<file path="config.mk">
export PLATFORM = ihp-sg13g2
export DESIGN_NAME = ras
export DESIGN_NICKNAME = d
export VERILOG_FILES = /design/src/rtl/ras.sv
export SDC_FILE = /design/constraint.sdc
export NUM_CORES = 1
export LEC_CHECK = 0
export BUFFER_PORTS_ARGS = -buffer_cell sg13g2_buf_2
export CORE_UTILIZATION = 30
export CTS_CLUSTER_SIZE = 4
export DETAILED_ROUTE_END_ITERATION = 8
export HOLD_SLACK_MARGIN = 0.1
export PLACE_DENSITY = 0.56
export SYNTH_ARGS = -nofsm -noshare
export SYNTH_HDL_FRONTEND = slang
export SYNTH_SLANG_ARGS = --single-unit
</file>
<file path="constraint.sdc">
create_clock -name CLK -period 2.55 [get_ports CLK]
set_clock_uncertainty 0.05 [all_clocks]
set_input_delay 0.1275 -clock CLK [delete_from_list [all_inputs] [get_ports CLK]]
set_output_delay 0.1275 -clock CLK [all_outputs]
set_load 0.05 [all_outputs]
</file>
<file path="src/rtl/ras.sv">
// Return address stack: circular LIFO of {upc_index, target} entries
// with a checkpoint of ptr/count and restore on mispredict.
module ras #(
  parameter int RAS_DEPTH                  = 8,
  parameter int RAS_TARGET_WIDTH           = 12,
  parameter int UPPER_PC_TABLE_ENTRIES     = 4,
  parameter int LOG_RAS_DEPTH              = $clog2(RAS_DEPTH),
  parameter int LOG_UPPER_PC_TABLE_ENTRIES = $clog2(UPPER_PC_TABLE_ENTRIES)
) (
  input  logic                                  CLK,
  input  logic                                  RST,
  input  logic                                  push_valid,
  input  logic [RAS_TARGET_WIDTH-1:0]           push_target,
  input  logic [LOG_UPPER_PC_TABLE_ENTRIES-1:0] push_upc_index,
  input  logic                                  pop_valid,
  output logic                                  pop_target_valid,
  output logic [RAS_TARGET_WIDTH-1:0]           pop_target,
  output logic [LOG_UPPER_PC_TABLE_ENTRIES-1:0] pop_upc_index,
  output logic [LOG_RAS_DEPTH-1:0]              ckpt_ptr,
  output logic [LOG_RAS_DEPTH:0]                ckpt_count,
  input  logic                                  restore_valid,
  input  logic [LOG_RAS_DEPTH-1:0]              restore_ptr,
  input  logic [LOG_RAS_DEPTH:0]                restore_count
);

  localparam int EW = LOG_UPPER_PC_TABLE_ENTRIES + RAS_TARGET_WIDTH;
  localparam logic [LOG_RAS_DEPTH:0] DEPTH_C =
    (LOG_RAS_DEPTH+1)'(RAS_DEPTH);

  logic [EW-1:0]            stack_q [RAS_DEPTH];
  logic [LOG_RAS_DEPTH-1:0] ptr_q, ptr_d;
  logic [LOG_RAS_DEPTH:0]   cnt_q, cnt_d;
  logic                     wr_en;
  logic [LOG_RAS_DEPTH-1:0] wr_idx;
  logic                     empty, full;

  assign empty = (cnt_q == '0);
  assign full  = (cnt_q == DEPTH_C);

  always_comb begin
    ptr_d  = ptr_q;
    cnt_d  = cnt_q;
    wr_en  = 1'b0;
    wr_idx = ptr_q;
    if (restore_valid) begin
      ptr_d = restore_ptr;
      cnt_d = (restore_count > DEPTH_C) ? DEPTH_C : restore_count;
    end else if (push_valid && pop_valid && !empty) begin
      // call+return in one cycle replaces the top in place
      wr_en  = 1'b1;
      wr_idx = ptr_q;
    end else if (push_valid) begin
      wr_en  = 1'b1;
      wr_idx = ptr_q + 1'b1;
      ptr_d  = ptr_q + 1'b1;
      cnt_d  = full ? cnt_q : cnt_q + 1'b1;
    end else if (pop_valid && !empty) begin
      ptr_d = ptr_q - 1'b1;
      cnt_d = cnt_q - 1'b1;
    end
  end

  always_ff @(posedge CLK or posedge RST) begin
    if (RST) begin
      ptr_q <= '0;
      cnt_q <= '0;
      for (int i = 0; i < RAS_DEPTH; i++) stack_q[i] <= '0;
    end else begin
      ptr_q <= ptr_d;
      cnt_q <= cnt_d;
      if (wr_en) stack_q[wr_idx] <= {push_upc_index, push_target};
    end
  end

  assign {pop_upc_index, pop_target} = stack_q[ptr_q];
  assign pop_target_valid = !empty;
  assign ckpt_ptr   = ptr_q;
  assign ckpt_count = cnt_q;

endmodule

</file>
==> results of run 1 <==
==> worst max-delay path by stage <==
| stage | start | to | cells past startpoint |
|---|---|---|---|
| after floorplan | RST | ckpt_count[0] | 1 |
| after global placement | ckpt_count[0] | stack_q[13] | 6 |
| after detailed placement | ckpt_count[0] | stack_q[13] | 6 |
| after CTS | ckpt_ptr[1] | pop_upc_index[1] | 6 |
| after global routing | ckpt_ptr[1] | pop_upc_index[1] | 6 |
| final | ckpt_ptr[1] | pop_upc_index[1] | 6 |
==> layout by cell type, fill, tap and decap left out, drive strengths merged <==
cell type and instances:
xor2 1, or2 2, buf 150, a221oi 8, dlygate4sd3 28, a21o 1, o21ai 6, xnor2 1
and3 1, inv 19, a21oi 5, mux4 28, nand3 10, or4 1, mux2 131, nand2b 4
nand2 4, nor2 12, nor4 7, and2 2, nor3 7, a22oi 5, nand3b 1, dfrbpq 119
or3 2, nor2b 7, nand4 7
==> per-layer routing <==
metal / routed length [um] / global-route usage (%) / up-vias
Metal1: - / - / 1990
Metal2: 10200 / 12.2 / 1839
Metal3: 10100 / 9.76 / 44
Metal4: 196 / 0 / 2
Metal5: 5 / 0 / -
==> cell type report <==
cell class                      count  area share (%)
Sequential cell                   119            44.3
Multi-Input combinational cell    253            33.7
Clock buffer                       49            11.4
Timing Repair Buffer              129            9.78
Inverter                           10           0.468
Clock inverter                      9           0.372
==> per-stage QoR <==
step | power [mW] | worst slack [ns] | hold WS, ns | util, %
after floorplan | 5.34 | 0.126 | 0.192 | -
after detailed placement | 5.73 | 0.614 | 0.260 | 31.0
after global placement | 5.70 | 0.706 | 0.258 | 31.0
final | 8.35 | 0.442 | 0.149 | 36.6
after global routing | 8.68 | 0.328 | 0.151 | 36.6
after CTS | 8.41 | 0.402 | 0.108 | 36.6
==> registers in the layout, summed over array words and instances (netlist names) <==
register    flops
ckpt_ptr        3
ckpt_count      4
stack_q       112
==> kinds of logic (layout without fill, tap and decap cells) <==
group                  count (synthesis)  in the layout
buffers and inverters                 58            197
XOR/XNOR                               2              2
flip-flops                           119            119
AND/OR/NAND/NOR                       67             67
multiplexers                         159            159
AO/OA/AOI/OAI                         25             25
==> where the power goes <==
part | total [mW] | switching, mW | internal (mW)
logic | 1.69 | 0.746 | 0.940
registers | 4.05 | 0.313 | 3.74
clock network | 2.62 | 0.748 | 1.87
total | 8.35 | 1.81 | 6.55
==> worst register-to-register path, delay by kind of cell, from the launching register on <==
kind	cells	stage delay, ns
simple gates	2	0.71
mux	1	0.24
compound gates	1	0.17
flops	1	0.22
buf+inv	2	0.43
==> flow_summary.json, run 1 <==
{
  "status": "finished, violations left",
  "violations": "max-fanout violations",
  "path_clk_slew_ns": 0.02,
  "cts_hold_buffers": 28,
  "final-setup-viol-count": 0,
  "drtAntennaViolNets": 0,
  "multi_input_comb_area_um2": 4440,
  "yosys_warnings": 1,
  "drt-total-wl_mm": 20.4,
  "place.gp.congestion": 0.469,
  "stdcell_area_um2": 13200,
  "holdPathStages": 4,
  "vdd_ir_drop_max_v": 0.00486,
  "synth.largest_area_cell": "dfrbpq_1",
  "max_stage_delay_ns": 0.34,
  "cts_root_buf": "buf_8",
  "hp-class": "input port to flop",
  "synth_area_um2": 10900,
  "synth_xor_area_share_pct": 0.266,
  "p_per_area_nw_per_um2": 634,
  "cap_violations": 0,
  "r2r-end": "stack_q[13]",
  "critPathTopFamily": "buffers and inverters",
  "drive_above_1_share_pct": 20.6,
  "ys_seq_elements": 119,
  "firstDrtPassIters": 4,
  "finalNonFillerCells": 569,
  "grt_usage_pct": 5.43,
  "num_rows": 50,
  "grt_start_max_net_pins": 17,
  "initial_core_util_pct": 30.3,
  "port_buffers": 47,
  "finalCriticalPeriod_ns": 2.11,
  "synth-compound-area-share_pct": 2.64,
  "hold_violations": 0,
  "cts_buffer_depth": 3,
  "dp.cells": 483,
  "synthCells": 430,
  "die_area_um2": 51000,
  "antenna_cells": 0,
  "synth_commonest_cells": "127 x mux2_1, 119 x dfrbpq_1, 29 x buf_1, 28 x mux4_1, 11 x nor2_1",
  "clock_latency_ns": 0.37,
  "chipHeight_um": 226,
  "drc": 0,
  "r2r_start": "ckpt_count[0]",
  "synth_top_area_share_pct": 53.3,
  "timing.fmax_mhz": 474,
  "fin_nets": 588,
  "synthMuxAreaShare_pct": 31.6,
  "synth_nets": 456,
  "cts_setup_buffers": 0,
  "grt_pass1_vias": 4339,
  "h-tree-depth": 5,
  "cts_resized": 0,
  "worst_pin_slew_ns": 0.440,
  "drv_slew": 0,
  "synth_simple_gate_area_share_pct": 6.13,
  "cts.sinks": 119,
  "drv_fanout": 1,
  "cp_data_required_time_ns": 2.37,
  "p_leak_nw": 1540,
  "dpl_cell_area_um2": 11200,
  "crit_chain": "buf_1 -> buf_2 -> buf_1 -> mux4_1 -> mux2_1 -> buf_2",
  "max_slew_margin_pct": 82.5,
  "cp-start-kind": "flop",
  "area_growth_pct": 20.5,
  "yosysSeqAreaShare_pct": 53.3,
  "ys_types": 38,
  "wl_per_cell_um": 35.9,
  "arrival_ns": 1.93,
  "synthTopCellsByArea": "dfrbpq_1 53%, mux2_1 21%, mux4_1 9.8%",
  "synth.most_common_cell": "mux2_1",
  "reg2reg_depth": 6,
  "ys.flop_type": "dfrbpq_1",
  "fin_crit_sh_pct": 82.7,
  "ioPinCount": 48,
  "cts_tree": "built",
  "core_um2": 36000,
  "nWellTaps": 0,
  "reg2reg_slack_ns": 0.60,
  "grt_overflow": 0,
  "drt-vias-per-instance": 6.81,
  "first_iter_violations": 172,
  "hp-start": "restore_valid",
  "worst_hold_path.endpoint": "ckpt_ptr[1]",
  "fillers": 2186,
  "endpoint_kind": "output pin",
  "cp_num_buf_inv": 4,
  "crit_fanout": 8,
  "die_w_um": 226,
  "antenna_found_initial": 0,
  "seqCellArea_um2": 5830,
  "rsz0062_at_grt": "false",
  "cts_buffers": 49,
  "hpwl_mm": 14.1,
  "grt_pass1_wl_mm": 31.4,
  "cp_slowest_cell": "buf_1",
  "vias": 3875,
  "synth_comb_area_leader": "multiplexers",
  "syn_avg_cell_area_um2": 25.4,
  "setup-tns-final_ns": 0,
  "crit_type": "flop to output pin"
}
Note: power is estimated with default switching activity, not from simulation.
==> run 2, diff against run 1 <==
- clock period: 2.55 -> 1.8 ns (I/O delays scaled with it)
==> run 2 against run 1 <==
- the flow still finishes with violations (max-fanout violations)
- sequential share of layout area is 0.52 points lower
- core utilization is 0.44 points higher
- die area stayed put
- final cell count is 2.3% higher
- largest power group unchanged
- clock power is 41% higher
- cell area is 1.2% higher
- combinational power is 43% higher
- setup slack worse by 0.29 ns
==> flow_summary.json, run 2 (synthesis results as in run 1) <==
{
  "cts_buffers": 49,
  "die_w_um": 226,
  "clockPowerShare_pct": 31.1,
  "grt_start_max_net_pins": 17,
  "dpl_cell_area_um2": 11200,
  "largest_reg_flops": 112,
  "reg2reg_depth": 6,
  "worst_hold_path.endpoint": "ckpt_count[3]",
  "cts.sinks": 119,
  "grt_overflow": 0,
  "timing.fmax_mhz": 605,
  "r2r_start": "ckpt_count[2]",
  "crit_fanout": 7,
  "vias": 3882,
  "arrival_ns": 1.51,
  "grt_pass1_wl_mm": 31.7,
  "fin_nets": 601,
  "max_stage_delay_ns": 0.27,
  "dp.cells": 494,
  "drt-vias-per-instance": 6.67,
  "hp-class": "input port to flop",
  "max_slew_margin_pct": 86.3,
  "cts_tree": "built",
  "die_area_um2": 51000,
  "hp-start": "pop_valid",
  "grt_pass1_vias": 4335,
  "drive_above_1_share_pct": 22.3,
  "power_frac_seq_pct": 48.4,
  "reg2reg_slack_ns": 0.20,
  "num_rows": 50,
  "drtAntennaViolNets": 0,
  "cp_data_required_time_ns": 1.66,
  "crit_chain": "buf_2 -> buf_2 -> mux4_1 -> mux2_1 -> buf_2",
  "crit_type": "flop to output pin",
  "r2r-end": "stack_q[6]",
  "regMostFlops": "stack_q",
  "violations": "max-fanout violations",
  "hold_violations": 0,
  "p_leak_nw": 1530,
  "drv_slew": 0,
  "finalHoldWorstSlack_ns": 0.111,
  "drv_fanout": 1,
  "ioPinCount": 48,
  "path_clk_slew_ns": 0.03,
  "cp_slowest_cell": "mux4_1",
  "core_um2": 36000,
  "antenna_cells": 0,
  "cts_buffer_depth": 3,
  "fin_util_pct": 37.0,
  "critical_path.most_common_cell": "buf_2",
  "setup-tns-final_ns": 0,
  "grt_usage_pct": 5.48,
  "cap_violations": 0,
  "finalCriticalPeriod_ns": 1.65,
  "antenna_found_initial": 0,
  "mostFrequentLayoutCells": "127 x mux2_1, 119 x dfrbpq_1, 62 x buf_2",
  "worst_pin_slew_ns": 0.344,
  "drt-total-wl_mm": 20.6,
  "pre_cts_slack_ns": 0.234,
  "rsz0062_at_grt": "false",
  "holdPathStages": 5,
  "chipHeight_um": 226,
  "stdcell_area_um2": 13300,
  "port_buffers": 47,
  "cp-start-kind": "flop",
  "setup_slack_ns": 0.148,
  "fin_crit_sh_pct": 91.8,
  "wl_per_cell_um": 35.4,
  "drc": 0,
  "initial_core_util_pct": 30.3,
  "final_common_cell": "mux2_1",
  "status": "finished, violations left",
  "h-tree-depth": 5,
  "finalPower_mw": 11.8,
  "nWellTaps": 0,
  "cts_root_buf": "buf_8",
  "swShare_pct": 21.6,
  "finalNonFillerCells": 582,
  "p_per_area_nw_per_um2": 889,
  "first_iter_violations": 163,
  "p_sw_mw": 2.55,
  "firstDrtPassIters": 4,
  "endpoint_kind": "output pin",
  "place.gp.congestion": 0.472,
  "hpwl_mm": 14.4,
  "pwr-share-comb_pct": 20.4,
  "vdd_ir_drop_max_v": 0.00589,
  "clock_latency_ns": 0.37,
  "final-setup-viol-count": 0,
  "area_growth_pct": 22.0,
  "p_int_mw": 9.29
}
## run 2: cell count changes in the layout (fill, tap and decap cells not counted), sizes merged
cell / before / now
buf: 150 / 161
dlygate4sd3: 28 / 30
## run 2: area by class of cell
| cell class | instances | area (um^2) |
|---|---|---|
| Fill cell | 2168 | 22700 |
| Inverter | 10 | 63.5 |
| Timing Repair Buffer | 142 | 1440 |
| Sequential cell | 119 | 5830 |
| Clock buffer | 49 | 1500 |
| Multi-Input combinational cell | 253 | 4440 |
| Clock inverter | 9 | 49.0 |
## run 2: repair_timing
| item | CTS | global route |
|---|---|---|
| setup buffers | 0 | 0 |
| resized for setup | 4 | 8 |
| endpoints found under the setup margin | 7 | 14 |
| hold buffers | 30 | 0 |
| cloned | 0 | 0 |
| endpoints found under the hold margin | 119 | 0 |
## run 2: metal layers
layer	routed length, um	share of wire, %	global-route usage, %	up-vias
Metal3	10200	50	9.71	33
Metal4	154	0.75	0	0
Metal5	0	0	0	-
Metal1	-	-	-	2014
Metal2	10200	50	12.4	1835
## run 2: worst max path at each step
stage | from | to
floorplan | ckpt_count[2] | stack_q[0]
global placement | ckpt_count[0] | stack_q[11]
detailed placement | ckpt_count[2] | stack_q[13]
CTS | ckpt_ptr[0] | pop_target[6]
global route | ckpt_ptr[1] | pop_target[9]
finish | ckpt_ptr[1] | pop_target[9]
## run 2: critical path: cells and delay by family, from the launching register on
kind     cells  cell delay [ns]
buf+inv      3             0.49
flops        1             0.23
mux          2             0.43
## run 2: power by group through the flow
| stage | Combinational [mW] | Sequential, mW | Clock [mW] |
|---|---|---|---|
| CTS | 2.45 | 5.75 | 3.71 |
| finish | 2.42 | 5.74 | 3.69 |
| global route | 2.61 | 5.84 | 3.85 |
| floorplan | 1.90 | 5.64 | 0 |
| global placement | 2.35 | 5.73 | 0 |
| detailed placement | 2.38 | 5.76 | 0 |
==> run 3, diff against run 2 <==
==> constraint.sdc (replaced) <==
create_clock -name CLK -period 1.8 [get_ports CLK]
set_clock_uncertainty 0.05 [all_clocks]
set_input_delay 0.27 -clock CLK [delete_from_list [all_inputs] [get_ports CLK]]
set_output_delay 0.27 -clock CLK [all_outputs]
set_load 0.05 [all_outputs]
==> run 3 against run 2 <==
- the run still ends with max-fanout violations unresolved
- setup slack worse by 0.048 ns
- final cell count is 0.86% lower
- non-clock buffer count is 5 lower
- first-iteration DRC count is 23% lower
- via count is 0.54% higher
- global-route usage is 0.089 points lower
- register-to-register slack hardly changed
- sequential power hardly changed
- core utilization is 0.11 points lower
- critical endpoint unchanged
==> flow_summary.json, run 3 (synthesis results as in run 1) <==
{
  "antenna_cells": 0,
  "place.gp.congestion": 0.479,
  "mostFrequentLayoutCells": "127 x mux2_1, 117 x dfrbpq_1, 56 x buf_2",
  "area_growth_pct": 21.6,
  "p_per_area_nw_per_um2": 892,
  "antenna_found_initial": 0,
  "drt-vias-per-instance": 6.76,
  "status": "finished, violations left",
  "path_clk_slew_ns": 0.02,
  "largest_reg_flops": 112,
  "hpwl_mm": 14.6,
  "wl_metal3_mm": 10.3,
  "finalNonFillerCells": 577,
  "die_area_um2": 51000,
  "drc": 0,
  "violations": "max-fanout violations",
  "dp.cells": 500,
  "rsz0062_at_grt": "false",
  "finalHoldWorstSlack_ns": 0.116,
  "grt_pass1_wl_mm": 31.2,
  "nWellTaps": 0,
  "drv_slew": 0,
  "arrival_ns": 1.38,
  "finalPower_mw": 11.8,
  "die_w_um": 226,
  "reg2reg_depth": 6,
  "initial_core_util_pct": 30.3,
  "cts_buffer_depth": 3,
  "cts_buffers": 49,
  "vias": 3903,
  "cp_slowest_cell": "mux4_1",
  "drt-total-wl_mm": 20.5,
  "cts_tree": "built",
  "finalCriticalPeriod_ns": 1.70,
  "grt_pass1_vias": 4352,
  "route.metal4.wl_um": 183,
  "r2r_start": "ckpt_count[1]",
  "port_buffers": 47,
  "final-setup-viol-count": 0,
  "max_slew_margin_pct": 87.1,
  "final_common_cell": "mux2_1",
  "r2r-end": "stack_q[2]",
  "crit_type": "flop to output pin",
  "cap_violations": 0,
  "firstDrtPassIters": 5,
  "cts_setup_buffers": 0,
  "grt_start_max_net_pins": 17,
  "crit_path_end": "pop_target[9]",
  "drv_fanout": 1,
  "reg2reg_slack_ns": 0.19,
  "num_rows": 50,
  "critical_path.most_common_cell": "buf_4",
  "grt_overflow": 0,
  "multi_input_comb_area_um2": 4440,
  "ioPinCount": 48,
  "wirelength_metal2_mm": 10.1,
  "drtAntennaViolNets": 0,
  "hp-class": "input port to flop",
  "regMostFlops": "stack_q",
  "vdd_ir_drop_max_v": 0.0102,
  "chipHeight_um": 226,
  "seqCellArea_um2": 5830,
  "clock_latency_ns": 0.36,
  "p_leak_nw": 1530,
  "core_um2": 36000,
  "fin_crit_sh_pct": 94.4,
  "worst_pin_slew_ns": 0.323,
  "crit_fanout": 8,
  "h-tree-depth": 5,
  "hold_violations": 0,
  "endpoint_kind": "output pin",
  "fillers": 2185,
  "timing.fmax_mhz": 588,
  "cp_data_required_time_ns": 1.48,
  "cts_root_buf": "buf_8",
  "cts.sinks": 119,
  "cp-start-kind": "flop",
  "max_stage_delay_ns": 0.25,
  "setup-tns-final_ns": 0,
  "startpoint": "ckpt_ptr[1]",
  "first_iter_violations": 126,
  "fin_nets": 596,
  "fin_util_pct": 36.9,
  "drive_above_1_share_pct": 23.2,
  "wl_per_cell_um": 35.6,
  "crit_chain": "buf_2 -> buf_4 -> mux4_1 -> mux2_1 -> buf_4",
  "grt_usage_pct": 5.39
}
-- run 3: power by group --
group | switching, mW | internal [mW]
clock | 1.03 | 2.64
sequential | 0.439 | 5.30
combinational | 1.08 | 1.36
total | 2.55 | 9.30
-- run 3: worst min-delay path by stage --
stage	start	to	slack, ns	cells past startpoint
6_report	restore_count[1]	ckpt_count[1]	0.12	3
2_1_floorplan	stack_q[71]	stack_q[71]	0.25	1
5_1_grt	restore_count[1]	ckpt_count[1]	0.11	3
3_3_place_gp	stack_q[78]	stack_q[78]	0.26	1
3_5_place_dp	stack_q[52]	stack_q[52]	0.26	1
4_1_cts	push_target[6]	stack_q[62]	0.10	2
-- run 3: layout make-up --
cell class	count	share of cell area [%]
Timing Repair Buffer	137	10.5
Sequential cell	119	43.9
Multi-Input combinational cell	253	33.4
Clock buffer	49	11.3
Inverter	10	0.478
Clock inverter	9	0.369
-- run 3: layer usage --
metal | share of wire [%] | vias up | GRT usage [%]
Metal2 | 49 | 1852 | 11.9
Metal1 | - | 2005 | -
Metal4 | 0.89 | 0 | 0.00858
Metal5 | 0 | - | 0
Metal3 | 50 | 46 | 9.84
-- run 3: critical path, delay by kind of cell (launching register included) --
kind / cells / cell delay (ns)
mux: 2 / 0.40
flops: 1 / 0.23
buf+inv: 3 / 0.38
-- run 3: through the flow --
stage                     cell area, um^2  worst slack, ns
after global placement              11400            0.179
after floorplan                     10900           0.0619
after CTS                           13200          0.00661
after global routing                13300          0.00788
after detailed placement            11400            0.160
final                               13300           0.0999
-- run 3: what timing repair did --
item                                    4_1_cts  5_1_grt
hold buffers                                 16        3
endpoints found under the hold margin        38        4
endpoints found under the setup margin       14       14
resized for setup                             7        7
pin swaps                                     0        0
